<file path="config.mk">
export PLATFORM = asap7
export DESIGN_NAME = uart_xform_fifo
export DESIGN_NICKNAME = d
export VERILOG_FILES = /design/src/rtl/uart_xform_pkg.sv /design/src/rtl/byte_fifo.sv /design/src/rtl/uart_xform_fifo.sv
export SDC_FILE = /design/constraint.sdc
export NUM_CORES = 1
export LEC_CHECK = 0
export BUFFER_PORTS_ARGS = -buffer_cell BUFx2_ASAP7_75t_R
export CAP_MARGIN = 15
export CORE_MARGIN = 1
export CORE_UTILIZATION = 45
export CORNER = TC
export DETAILED_ROUTE_END_ITERATION = 12
export GPL_TIMING_DRIVEN = 0
export PLACE_DENSITY = 0.61
export SYNTH_ARGS = -nofsm -noshare
export SYNTH_HDL_FRONTEND = slang
export SYNTH_SLANG_ARGS = --single-unit
</file>
<file path="constraint.sdc">
# times in ps, capacitances in fF
create_clock -name clock_12mhz -period 632 [get_ports clock_12mhz]
set_input_delay 31.6 -clock clock_12mhz [delete_from_list [all_inputs] [get_ports clock_12mhz]]
set_output_delay 31.6 -clock clock_12mhz [all_outputs]
set_load 2 [all_outputs]
</file>
<file path="src/rtl/uart_xform_pkg.sv">
// Shared encodings and the byte transform used by the UART transform FIFO.
// The transform is a pure function so the top can apply it at write time.
package uart_xform_pkg;

    localparam logic [1:0] MODE_PASS  = 2'd0;
    localparam logic [1:0] MODE_ROT   = 2'd1;
    localparam logic [1:0] MODE_UPPER = 2'd2;
    localparam logic [1:0] MODE_LOWER = 2'd3;

    localparam logic [7:0] ASCII_UPPER_A = 8'h41;
    localparam logic [7:0] ASCII_UPPER_Z = 8'h5A;
    localparam logic [7:0] ASCII_LOWER_A = 8'h61;
    localparam logic [7:0] ASCII_LOWER_Z = 8'h7A;
    localparam logic [7:0] CASE_OFFSET   = 8'h20;

    typedef enum logic [1:0] {
        StIdle,
        StWaitBusy,
        StWaitDone
    } tx_state_e;

    function automatic logic [7:0] xform_byte(input logic [1:0] mode,
                                              input logic [4:0] rot_n,
                                              input logic [7:0] c);
        logic       is_upper;
        logic       is_lower;
        logic [7:0] base;
        logic [5:0] rotated;
        is_upper = (c >= ASCII_UPPER_A) && (c <= ASCII_UPPER_Z);
        is_lower = (c >= ASCII_LOWER_A) && (c <= ASCII_LOWER_Z);
        base     = is_upper ? ASCII_UPPER_A : ASCII_LOWER_A;
        // Offset (0..25) plus rot_n (0..25) stays below 64, so one subtract wraps it.
        rotated  = 6'(c - base) + 6'(rot_n);
        if (rotated >= 6'd26) begin
            rotated = rotated - 6'd26;
        end
        xform_byte = c;
        case (mode)
            MODE_PASS:  xform_byte = c;
            MODE_ROT:   if (is_upper || is_lower) xform_byte = base + {2'b00, rotated};
            MODE_UPPER: if (is_lower) xform_byte = c - CASE_OFFSET;
            MODE_LOWER: if (is_upper) xform_byte = c + CASE_OFFSET;
        endcase
    endfunction

endpackage

</file>
<file path="src/rtl/byte_fifo.sv">
// Single-clock byte FIFO with extended pointers; occupancy is kept in a register.
// A push into a full FIFO is accepted only when a pop happens in the same cycle.
module byte_fifo #(
    parameter int unsigned DEPTH_LOG2 = 4
) (
    input  logic                  clock_12mhz,
    input  logic                  reset,
    input  logic                  push,
    input  logic                  pop,
    input  logic [7:0]            din,
    output logic [7:0]            dout,
    output logic [DEPTH_LOG2:0]   count,
    output logic                  full,
    output logic                  empty
);

    localparam int unsigned DEPTH = 2 ** DEPTH_LOG2;
    localparam logic [DEPTH_LOG2:0] PTR_ONE = 1;

    logic [7:0]          mem_q [DEPTH];
    logic [DEPTH_LOG2:0] wr_ptr_q, wr_ptr_d;
    logic [DEPTH_LOG2:0] rd_ptr_q, rd_ptr_d;
    logic [DEPTH_LOG2:0] count_q;
    logic                do_push;
    logic                do_pop;

    assign empty = (wr_ptr_q == rd_ptr_q);
    assign full  = (wr_ptr_q[DEPTH_LOG2] != rd_ptr_q[DEPTH_LOG2]) &&
                   (wr_ptr_q[DEPTH_LOG2-1:0] == rd_ptr_q[DEPTH_LOG2-1:0]);

    assign do_pop  = pop && !empty;
    assign do_push = push && (!full || do_pop);

    always_comb begin
        wr_ptr_d = wr_ptr_q;
        rd_ptr_d = rd_ptr_q;
        if (do_push) wr_ptr_d = wr_ptr_q + PTR_ONE;
        if (do_pop)  rd_ptr_d = rd_ptr_q + PTR_ONE;
    end

    always_ff @(posedge clock_12mhz) begin
        if (reset) begin
            wr_ptr_q <= '0;
            rd_ptr_q <= '0;
            count_q  <= '0;
        end else begin
            wr_ptr_q <= wr_ptr_d;
            rd_ptr_q <= rd_ptr_d;
            count_q  <= wr_ptr_d - rd_ptr_d;
        end
    end

    always_ff @(posedge clock_12mhz) begin
        if (do_push) begin
            mem_q[wr_ptr_q[DEPTH_LOG2-1:0]] <= din;
        end
    end

    assign dout  = mem_q[rd_ptr_q[DEPTH_LOG2-1:0]];
    assign count = count_q;

endmodule

</file>
<file path="src/rtl/uart_xform_fifo.sv">
// Buffered, mode-selectable character transform between a UART receiver and transmitter,
// with drop accounting and a transmit FSM that waits for the transmitter's busy flag.
module uart_xform_fifo #(
    parameter int unsigned DEPTH_LOG2   = 4,
    parameter int unsigned ROT_N        = 13,
    parameter int unsigned BUSY_TIMEOUT = 3
) (
    input  logic                  clock_12mhz,
    input  logic                  reset,
    input  logic [1:0]            mode,
    input  logic                  rx_valid,
    input  logic [7:0]            rx_byte,
    input  logic                  tx_busy,
    output logic                  tx_start,
    output logic [7:0]            tx_byte,
    output logic [DEPTH_LOG2:0]   count,
    output logic                  overflow,
    output logic [7:0]            drop_count
);

    import uart_xform_pkg::*;

    tx_state_e  state_q, state_d;
    logic [7:0] timer_q, timer_d;
    logic       pop;
    logic       push;
    logic       drop;
    logic [7:0] wr_byte;
    logic [7:0] fifo_dout;
    logic       fifo_full;
    logic       fifo_empty;
    logic       tx_start_q;
    logic [7:0] tx_byte_q;
    logic       overflow_q;
    logic [7:0] drop_count_q;

    // Transform at write time so later mode changes leave queued bytes alone.
    assign wr_byte = xform_byte(mode, 5'(ROT_N), rx_byte);
    assign push    = rx_valid && (!fifo_full || pop);
    assign drop    = rx_valid && fifo_full && !pop;

    byte_fifo #(
        .DEPTH_LOG2 (DEPTH_LOG2)
    ) u_fifo (
        .clock_12mhz (clock_12mhz),
        .reset       (reset),
        .push        (push),
        .pop         (pop),
        .din         (wr_byte),
        .dout        (fifo_dout),
        .count       (count),
        .full        (fifo_full),
        .empty       (fifo_empty)
    );

    always_ff @(posedge clock_12mhz) begin
        if (reset) begin
            state_q <= StIdle;
            timer_q <= '0;
        end else begin
            state_q <= state_d;
            timer_q <= timer_d;
        end
    end

    always_comb begin
        state_d = state_q;
        timer_d = timer_q;
        unique case (state_q)
            StIdle: begin
                if (pop) begin
                    state_d = StWaitBusy;
                    timer_d = '0;
                end
            end
            StWaitBusy: begin
                if (tx_busy) begin
                    state_d = StWaitDone;
                end else begin
                    // Guards against a transmitter that finishes without showing busy.
                    timer_d = timer_q + 8'd1;
                    if (timer_d == 8'(BUSY_TIMEOUT)) state_d = StIdle;
                end
            end
            StWaitDone: begin
                if (!tx_busy) state_d = StIdle;
            end
            default: state_d = StIdle;
        endcase
    end

    always_comb begin
        pop = (state_q == StIdle) && !fifo_empty && !tx_busy;
    end

    always_ff @(posedge clock_12mhz) begin
        if (reset) begin
            tx_start_q   <= 1'b0;
            tx_byte_q    <= 8'h00;
            overflow_q   <= 1'b0;
            drop_count_q <= 8'h00;
        end else begin
            tx_start_q <= pop;
            if (pop) tx_byte_q <= fifo_dout;
            if (drop) begin
                overflow_q <= 1'b1;
                if (drop_count_q != 8'hFF) drop_count_q <= drop_count_q + 8'd1;
            end
        end
    end

    assign tx_start   = tx_start_q;
    assign tx_byte    = tx_byte_q;
    assign overflow   = overflow_q;
    assign drop_count = drop_count_q;

endmodule
</file>
==> results of run 1 <==
-- metrics by stage --
| step | setup WS (ps) | power (mW) | hold WS (ps) | cells |
|---|---|---|---|---|
| after CTS | 175.7 | 1.011 | 7.523 | 1220 |
| after global routing | 162.4 | 1.036 | 5.809 | 1220 |
| after detailed placement | 181.7 | 0.7156 | 53.75 | 1176 |
| final | 177.9 | 1.007 | 10.07 | 1220 |
| after floorplan | 206.4 | 0.6758 | 33.45 | 1025 |
| after global placement | 183.0 | 0.7150 | 53.19 | 1176 |
-- metal layers --
layer / global-route usage [%] / share of wire [%]
M7: 0 / 0
M6: 0 / 0
M5: 1.802 / 1.5
M4: 2.429 / 7.1
M3: 19.28 / 49
M2: 23.22 / 43
-- final cells by class --
cell class | count | area, um^2
Fill cell | 1456 | 135.4
Clock buffer | 20 | 4.359
Multi-Input combinational cell | 656 | 65.17
Timing Repair Buffer | 41 | 2.989
Sequential cell | 171 | 49.86
Buffer | 73 | 5.934
Clock inverter | 12 | 2.027
Tap cell | 122 | 3.558
Inverter | 125 | 5.468
-- worst max-delay path, cell delays in order, from the launching register on --
cell and delay [ps]:
DFFHQNx1 52, BUFx4f 27, XNOR2x2 31, AND4x1 42, AO21x1 22, BUFx2 32, XNOR2x2 44, NAND2x1 25
MAJx2 34, MAJx2 26, FAx1 19, XOR2x2 38, XNOR2x2 34, AND2x2 19
-- what timing repair did --
action,4_1_cts,5_1_grt
gates resized for setup,0,0
hold buffers,12,0
hold endpoints to repair,24,0
-- sequential cells by signal (all words and copies together), names as in the netlist --
name,flops
tx_byte,8
u_fifo.rd_ptr_q,5
tx_start,1
state_q,2
u_fifo.count,5
u_fifo.mem_q,128
overflow,1
u_fifo.wr_ptr_q,5
drop_count,8
timer_q,8
-- cell usage in the layout, fill, tap and decap left out, types with 6 or more instances in the layout --
cell type,synthesis,routed
AND5x1,6,6
NOR2x1,42,42
BUFx2,61,102
AO21x1,65,65
OR2x2,22,22
OAI21x1,8,8
BUFx4f,5,6
XNOR2x2,18,18
BUFx10,0,16
INVx1,125,125
OA211x2,70,70
DFFHQNx1,171,171
OR3x1,58,58
AND3x1,29,29
XOR2x2,10,10
NAND2x1,154,154
OA21x2,100,100
AND4x1,6,6
AND2x2,33,33
OR4x1,8,8
-- cell families (layout without fill, tap and decap cells) --
family / count (synthesis) / count (layout) / synth area share (%)
AND/OR/NAND/NOR: 365 / 365 / 25.76
adder cells (fa/ha/maj): 4 / 4 / 0.5304
buffers and inverters: 198 / 271 / 9.018
AO/OA/AOI/OAI: 256 / 256 / 21.29
XOR/XNOR: 31 / 31 / 3.967
flip-flops: 171 / 171 / 39.44
-- power by group --
part | leakage, nW | switching [mW] | internal [mW] | total, mW
Clock | 8.42 | 0.143 | 0.159 | 0.302
Combinational | 80.9 | 0.127 | 0.147 | 0.275
Sequential | 38.3 | 0.0325 | 0.398 | 0.431
Total | 128 | 0.303 | 0.704 | 1.01
-- path summary, 6_finish.rpt --
check                          start            endpoint  cells past startpoint
setup / recovery  u_fifo.rd_ptr_q[0]     u_fifo.count[4]                     13
setup reg to reg  u_fifo.rd_ptr_q[0]     u_fifo.count[4]                     13
hold / removal            rx_byte[4]  u_fifo.mem_q[0][4]                      3
hold reg to reg        drop_count[7]       drop_count[7]                      1
==> results.toml, run 1 <==
[synthesis]
synth_area_um2 = 126.4
synth_top_area_share_pct = 39.44
ys_ff_latch = 171
syn_nets = 1041
synth_common_cells = "DFFHQNx1, NAND2x1, INVx1"
synth-async-reset-ratio_pct = 0
post-synth-top-count-cell = "DFFHQNx1"
synth_flop_cell = "DFFHQNx1"
synthDistinctLibCells = 36
yosysTopAreaCell = "DFFHQNx1"
seq_area_frac_synth_pct = 39.44
syn_inst = 1025
synth.area.top_cells = "DFFHQNx1, NAND2x1, OA21x2, OA211x2, AO21x1"
yosysWarningCount = 1
postSynthAreaPerCell_um2 = 0.1234

[setup_path]
crit_type = "reg -> reg"
rrSetupSlack_ps = 178
path_max_fanout = 8
required_ps = 713
critPathCaptureType = "flop"
critical_path_arrival_ps = 535
startpoint_type = "flop"

[timing]
max_freq_ghz = 2.202
drv_slew = 0
finalHoldViolCount = 0
worst_pin_slew_ps = 68.88
finClkSkew_ps = 6.726
finalSetupViolations = 0
tns_ps = 0
rsz0062_at_grt = "false"
fin_crit_ps = 454.1
slew_headroom_pct = 78.48
fin_crit_sh_pct = 71.85

[die]
die_h_um = 18.76
die_area_um2 = 352.0
die_w_um = 18.76
start_util_pct = 46.01
coreArea_um2 = 274.8
pin_count = 37
rows = 61

[drt]
post_drt_wl_per_cell_um = 2.231
wl_m4_um = 194
first_iter_violations = 187
via_per_inst = 7.095
via_count = 8656
wl_m2_um = 1161
dr.pass1.iters = 4
wirelength_um = 2722
detail-route-antenna-nets = 0
post-route-drc-count = 0
wl_m3_um = 1323

[cts]
clock_sinks = 171
clockBufferDepth = 2
cts.htree.levels = 4
cts-root-buf = "BUFx4"
clk_pin_slew_ps = 19
cts_tree = "done"
cts_setup_buffers = 0
insertion_delay_ps = 88
cts_made_buffers = 17

[global_route]
grt_overflow = 0
grt_pass1_wl_um = 4138
grt_max_degree = 18
track_usage_pct = 9.590
grt_pass1_vias = 7623

[place]
dpl.hpwl_um = 1946
place_area_um2 = 132.1
gp_congestion = 0.5755
io_buffers = 29

[status]
status = "completed"

[layout]
drive_above_1_share_pct = 37.07
synthToLayoutAreaGrowth_pct = 10.23
final_area_um2 = 139.4
fin_util_pct = 50.71
num_antenna_cells = 0
fin_nets = 1101

[worst_hold_path]
hold_class = "in -> reg"

[power_and_ir_drop]
vdd_drop_max_mv = 4.610
powerDensity_nw_per_um2 = 7226
p_leak_nw = 127.7

[job]
cap_violations = 0
Power figures use the tool's default switching activity.
==> run 2, diff against run 1 <==
clock period = 445 ps   (was 632 ps; I/O delays follow)
==> run 2 against run 1 <==
  * Cell count rose by 0.66%
  * Largest cell class unchanged
  * Final area rose by 0.65%
  * Clock power rose by 42%
  * Core utilization rose by 0.33 points
  * Worst setup slack got worse by 170 ps
  * Non-clock buffer count rose by 8
  * Worst hold slack got worse by 5.9 ps
  * Combinational power rose by 44%
  * Wire length rose by 0.26%
  * Power rose by 43%
  * Die area did not move
==> results.toml, run 2 (synthesized netlist as in run 1, its figures left out) <==
[status]
status = "completed"

[cts]
cts-root-buf = "BUFx4"
insertion_delay_ps = 88
cts_tree = "done"
cts_made_buffers = 17
cts.htree.levels = 4
clock_sinks = 171
clockBufferDepth = 2
clk_pin_slew_ps = 19

[layout]
fin_nets = 1109
synthToLayoutAreaGrowth_pct = 10.94
layout_common_cells = "DFFHQNx1, NAND2x1, INVx1"
drive_above_1_share_pct = 37.97
num_antenna_cells = 0
final_common_cell = "DFFHQNx1"
fin_util_pct = 51.04
final.fill_count = 1454
final_area_um2 = 140.3
largest_reg_flops = 128

[die]
rows = 61
die_w_um = 18.76
start_util_pct = 46.01
pin_count = 37
coreArea_um2 = 274.8
die_area_um2 = 352.0
die_h_um = 18.76

[setup_path]
crit_family = "XOR/XNOR gates"
required_ps = 525
startpoint_type = "flop"
critPathMaxStageDelay_ps = 52
crit_buf_inv = 2
crit_path_frequent_cell = "XNOR2x2"
crit_type = "reg -> reg"
critical_path_arrival_ps = 513
path_cells = "BUFx4f > XNOR2x2 > AND4x2 > AO21x1 > BUFx4f > XNOR2x2 > NAND2x2 > MAJx2 > MAJx2 > FAx1 > XOR2x2 > XNOR2x2 > AND2x2"
path_max_fanout = 8
critPathCaptureType = "flop"
crit_slowest_cell = "DFFHQNx1"

[power_and_ir_drop]
p_leak_nw = 129.2
powerDensity_nw_per_um2 = 10240
total_power_mw = 1.437
vdd_drop_max_mv = 6.572

[place]
dpl.hpwl_um = 1946
io_buffers = 29
place_area_um2 = 132.1
gp_congestion = 0.5755

[timing]
finClkSkew_ps = 6.990
drv_slew = 0
fin_crit_sh_pct = 97.21
rsz0062_at_grt = "false"
worst_pin_slew_ps = 69.22
finalSetupViolations = 0
finalHoldViolCount = 0
max_freq_ghz = 2.312
fin_crit_ps = 432.6
slew_headroom_pct = 78.37

[global_route]
grt_overflow = 0
track_usage_pct = 9.598
grt_pass1_vias = 7628
grt_pass1_wl_um = 4140
grt_max_degree = 18

[drt]
top_layer = "M5"
first_iter_violations = 197
wl_m3_um = 1335
wl_m2_um = 1170
via_count = 8676
wirelength_um = 2729
dr.pass1.iters = 4
via_per_inst = 7.065
wl_m4_um = 181
detail-route-antenna-nets = 0
post-route-drc-count = 0
post_drt_wl_per_cell_um = 2.222

[worst_hold_path]
hold_class = "in -> reg"

[job]
cap_violations = 0
run 2: layer usage:
layer | global-route usage, % | up-vias
M7 | 0 | -
M6 | 0 | 0
M5 | 1.802 | 0
M4 | 2.429 | 36
M3 | 19.33 | 328
M2 | 23.21 | 4816
M1 | - | 3496
run 2: worst reg2reg max path, stage by stage, from the launching register on:
cell and delay (ps):
DFFHQNx1 52, BUFx4f 27, XNOR2x2 32, AND4x2 42, AO21x1 23, BUFx4f 25
XNOR2x2 46, NAND2x2 18, MAJx2 28, MAJx2 26, FAx1 19, XOR2x2 38
XNOR2x2 34, AND2x2 19
run 2: power by group:
group          switching (mW)  internal, mW  leakage [nW]
Clock                   0.204         0.225          8.42
Combinational           0.183         0.213          82.5
Sequential             0.0462         0.566          38.3
Total                   0.433          1.00           129
run 2: area by class of cell:
| class | count | area, um^2 | area share (%) |
|---|---|---|---|
| Inverter | 125 | 5.468 | 3.898 |
| Clock buffer | 20 | 4.359 | 3.108 |
| Sequential cell | 171 | 49.86 | 35.55 |
| Buffer | 73 | 5.978 | 4.262 |
| Multi-Input combinational cell | 656 | 65.38 | 46.61 |
| Tap cell | 122 | 3.558 | 2.536 |
| Timing Repair Buffer | 49 | 3.645 | 2.598 |
| Clock inverter | 12 | 2.027 | 1.445 |
run 2: what timing repair did:
item,CTS,global route
hold endpoints to repair,30,2
pin swaps,0,1
hold buffers,13,2
gates resized for setup,2,5
setup endpoints to repair,1,1
setup buffers,0,5
run 2: stage by stage:
step                      setup WS, ps  instances  hold slack, ps  setup TNS [ps]
after floorplan                  19.39       1025           24.10               0
after global placement          -4.028       1176           51.13          -4.028
after detailed placement        -5.296       1176           51.51          -5.296
after CTS                       0.8469       1221           1.898               0
after global routing            0.9333       1228          0.1070               0
final                            12.40       1228           4.189               0
run 2: path summary, 6_finish.rpt:
path	from	to	slack (ps)	cells after the start
min reg2reg	drop_count[7]	drop_count[7]	53	1
max	u_fifo.rd_ptr_q[0]	u_fifo.count[4]	12	13
max reg2reg	u_fifo.rd_ptr_q[0]	u_fifo.count[4]	12	13
min	rx_byte[1]	u_fifo.mem_q[11][1]	4	3
==> run 3, diff against run 2 <==
BUFFER_PORTS_ARGS = default   (was -buffer_cell BUFx2_ASAP7_75t_R)
CORE_MARGIN = default   (was 1)
DONT_BUFFER_PORTS = 1   (was default)
PLACE_DENSITY = 0.6   (was 0.61)
==> run 3 against run 2 <==
  * Power shrank 3.3%
  * First-iteration DRC count grew 17%
  * Sequential power is essentially flat
  * Wire length grew 0.40%
  * Die area is the same
  * Largest cell class unchanged
==> results.toml, run 3 (synthesized netlist as in run 1, its figures left out) <==
[setup_path]
crit_type = "reg -> reg"
path_max_fanout = 8
rrSetupSlack_ps = 10
path_cells = "BUFx4f > XOR2x2 > OR4x1 > OA21x2 > NAND2x2 > XNOR2x2 > MAJx2 > MAJx2 > FAx1 > XOR2x2 > XNOR2x2 > AND2x2"
critPathMaxStageDelay_ps = 54
r2r-start = "u_fifo.rd_ptr_q[0]"
crit_family = "XOR/XNOR gates"
crit_buf_inv = 1
required_ps = 517
critPathCaptureType = "flop"
crit_slowest_cell = "DFFHQNx1"
startpoint_type = "flop"
critical_path_arrival_ps = 508
rr_worst_depth = 12
r2r_end = "u_fifo.count[4]"

[layout]
layout_common_cells = "DFFHQNx1, NAND2x1, INVx1"
final_common_cell = "DFFHQNx1"
drive_above_1_share_pct = 36.21
largest_reg_flops = 128
fin_nets = 1081
fin_cells = 1199
synthToLayoutAreaGrowth_pct = 8.302
fin_util_pct = 49.83
num_antenna_cells = 0

[global_route]
grt_max_degree = 17
grt_pass1_vias = 7503
grt_pass1_wl_um = 4125
grt_overflow = 0
track_usage_pct = 9.598

[drt]
via_count = 8682
first_iter_violations = 231
wl_m3_um = 1327
dr.pass1.iters = 4
wl_m2_um = 1202
wl_m4_um = 180
post_drt_wl_per_cell_um = 2.285
post-route-drc-count = 0
via_per_inst = 7.241
wirelength_um = 2740
detail-route-antenna-nets = 0

[timing]
finalSetupViolations = 0
finClkSkew_ps = 5.724
rsz0062_at_grt = "false"
worst_pin_slew_ps = 72.64
whs_ps = 1.770
slew_headroom_pct = 77.30
finalHoldViolCount = 0
fin_crit_sh_pct = 97.84
max_freq_ghz = 2.297
fin_crit_ps = 435.4
drv_slew = 0

[worst_hold_path]
min_to = "tx_byte[5]"
min_from = "reset"
hold_class = "in -> reg"
min_delay_path_depth = 4

[place]
placed_cells = 1147
gp_congestion = 0.5593
dpl.hpwl_um = 1968
io_buffers = 0

[die]
die_w_um = 18.76
pin_count = 37
start_util_pct = 46.01
rows = 61
die_h_um = 18.76
coreArea_um2 = 274.8
die_area_um2 = 352.0

[cts]
clk_pin_slew_ps = 19
cts_made_buffers = 17
cts_tree = "done"
clock_sinks = 171
cts-root-buf = "BUFx4"
insertion_delay_ps = 87
clockBufferDepth = 2
cts.htree.levels = 4

[status]
status = "completed"

[power_and_ir_drop]
powerDensity_nw_per_um2 = 10140
p_leak_nw = 125.0
vdd_drop_max_mv = 5.719

[job]
cap_violations = 0
## run 3: cell types whose count changed in the layout (fill, tap and decap cells not counted), moves of 2 or more
cell / delta
INVx8: -2
CKINVDCx5p33: -2
INVx3: +4
BUFx2: -24
BUFx4f: -2
BUFx3: -3
## run 3: how the worst max path moves through the flow
stage                            endpoint  cells after the start               start
after detailed placement  u_fifo.count[4]                     13  u_fifo.rd_ptr_q[0]
after global routing      u_fifo.count[4]                     11  u_fifo.wr_ptr_q[3]
after CTS                 u_fifo.count[4]                     12  u_fifo.rd_ptr_q[2]
final                     u_fifo.count[4]                     12  u_fifo.rd_ptr_q[0]
after floorplan           u_fifo.count[4]                     13  u_fifo.wr_ptr_q[1]
after global placement    u_fifo.count[4]                     13  u_fifo.rd_ptr_q[0]
## run 3: timing repair
| item | 4_1_cts | 5_1_grt |
|---|---|---|
| resized for setup | 3 | 3 |
| endpoints found under the hold margin | 52 | 1 |
| hold buffers | 18 | 1 |
| endpoints found under the setup margin | 1 | 1 |
| setup buffers | 0 | 2 |
## run 3: cell type report
| type | instances | area (um^2) |
|---|---|---|
| sequential | 171 | 49.86 |
| timing repair buffer | 21 | 1.560 |
| buffer | 73 | 6.007 |
| tap | 122 | 3.558 |
| clock inverter | 11 | 1.035 |
| multi-input combinational | 656 | 65.36 |
| clock buffer | 20 | 4.082 |
| inverter | 125 | 5.468 |
| fill | 1468 | 137.9 |
## run 3: worst reg2reg max path: stages, from the launching register on
cell      delay [ps]
DFFHQNx1          54
BUFx4f            26
XOR2x2            30
OR4x1             47
OA21x2            37
NAND2x2           18
XNOR2x2           44
MAJx2             31
MAJx2             30
FAx1              23
XOR2x2            33
XNOR2x2           29
AND2x2            19
## run 3: through the flow
stage | TNS (ps) | instance area [um^2] | setup WS [ps] | total power [mW]
floorplan | 0 | 126.4 | 19.39 | 0.9598
global placement | -3.939 | 130.0 | -3.939 | 1.006
detailed placement | -5.929 | 130.0 | -5.929 | 1.007
CTS | 0 | 136.6 | 1.010 | 1.391
global route | 0 | 136.9 | 1.077 | 1.426
finish | 0 | 136.9 | 9.608 | 1.389
## run 3: where the power goes
| group | internal (mW) | switching, mW |
|---|---|---|
| registers | 0.567 | 0.0464 |
| clock network | 0.204 | 0.186 |
| logic | 0.204 | 0.181 |
| total | 0.975 | 0.413 |
## run 3: routing by layer
layer	global-route usage [%]	part of all wire, %
M2	23.88	44
M3	19.26	48
M4	2.058	6.6
M5	1.533	1.1
M6	0	0
M7	0	0
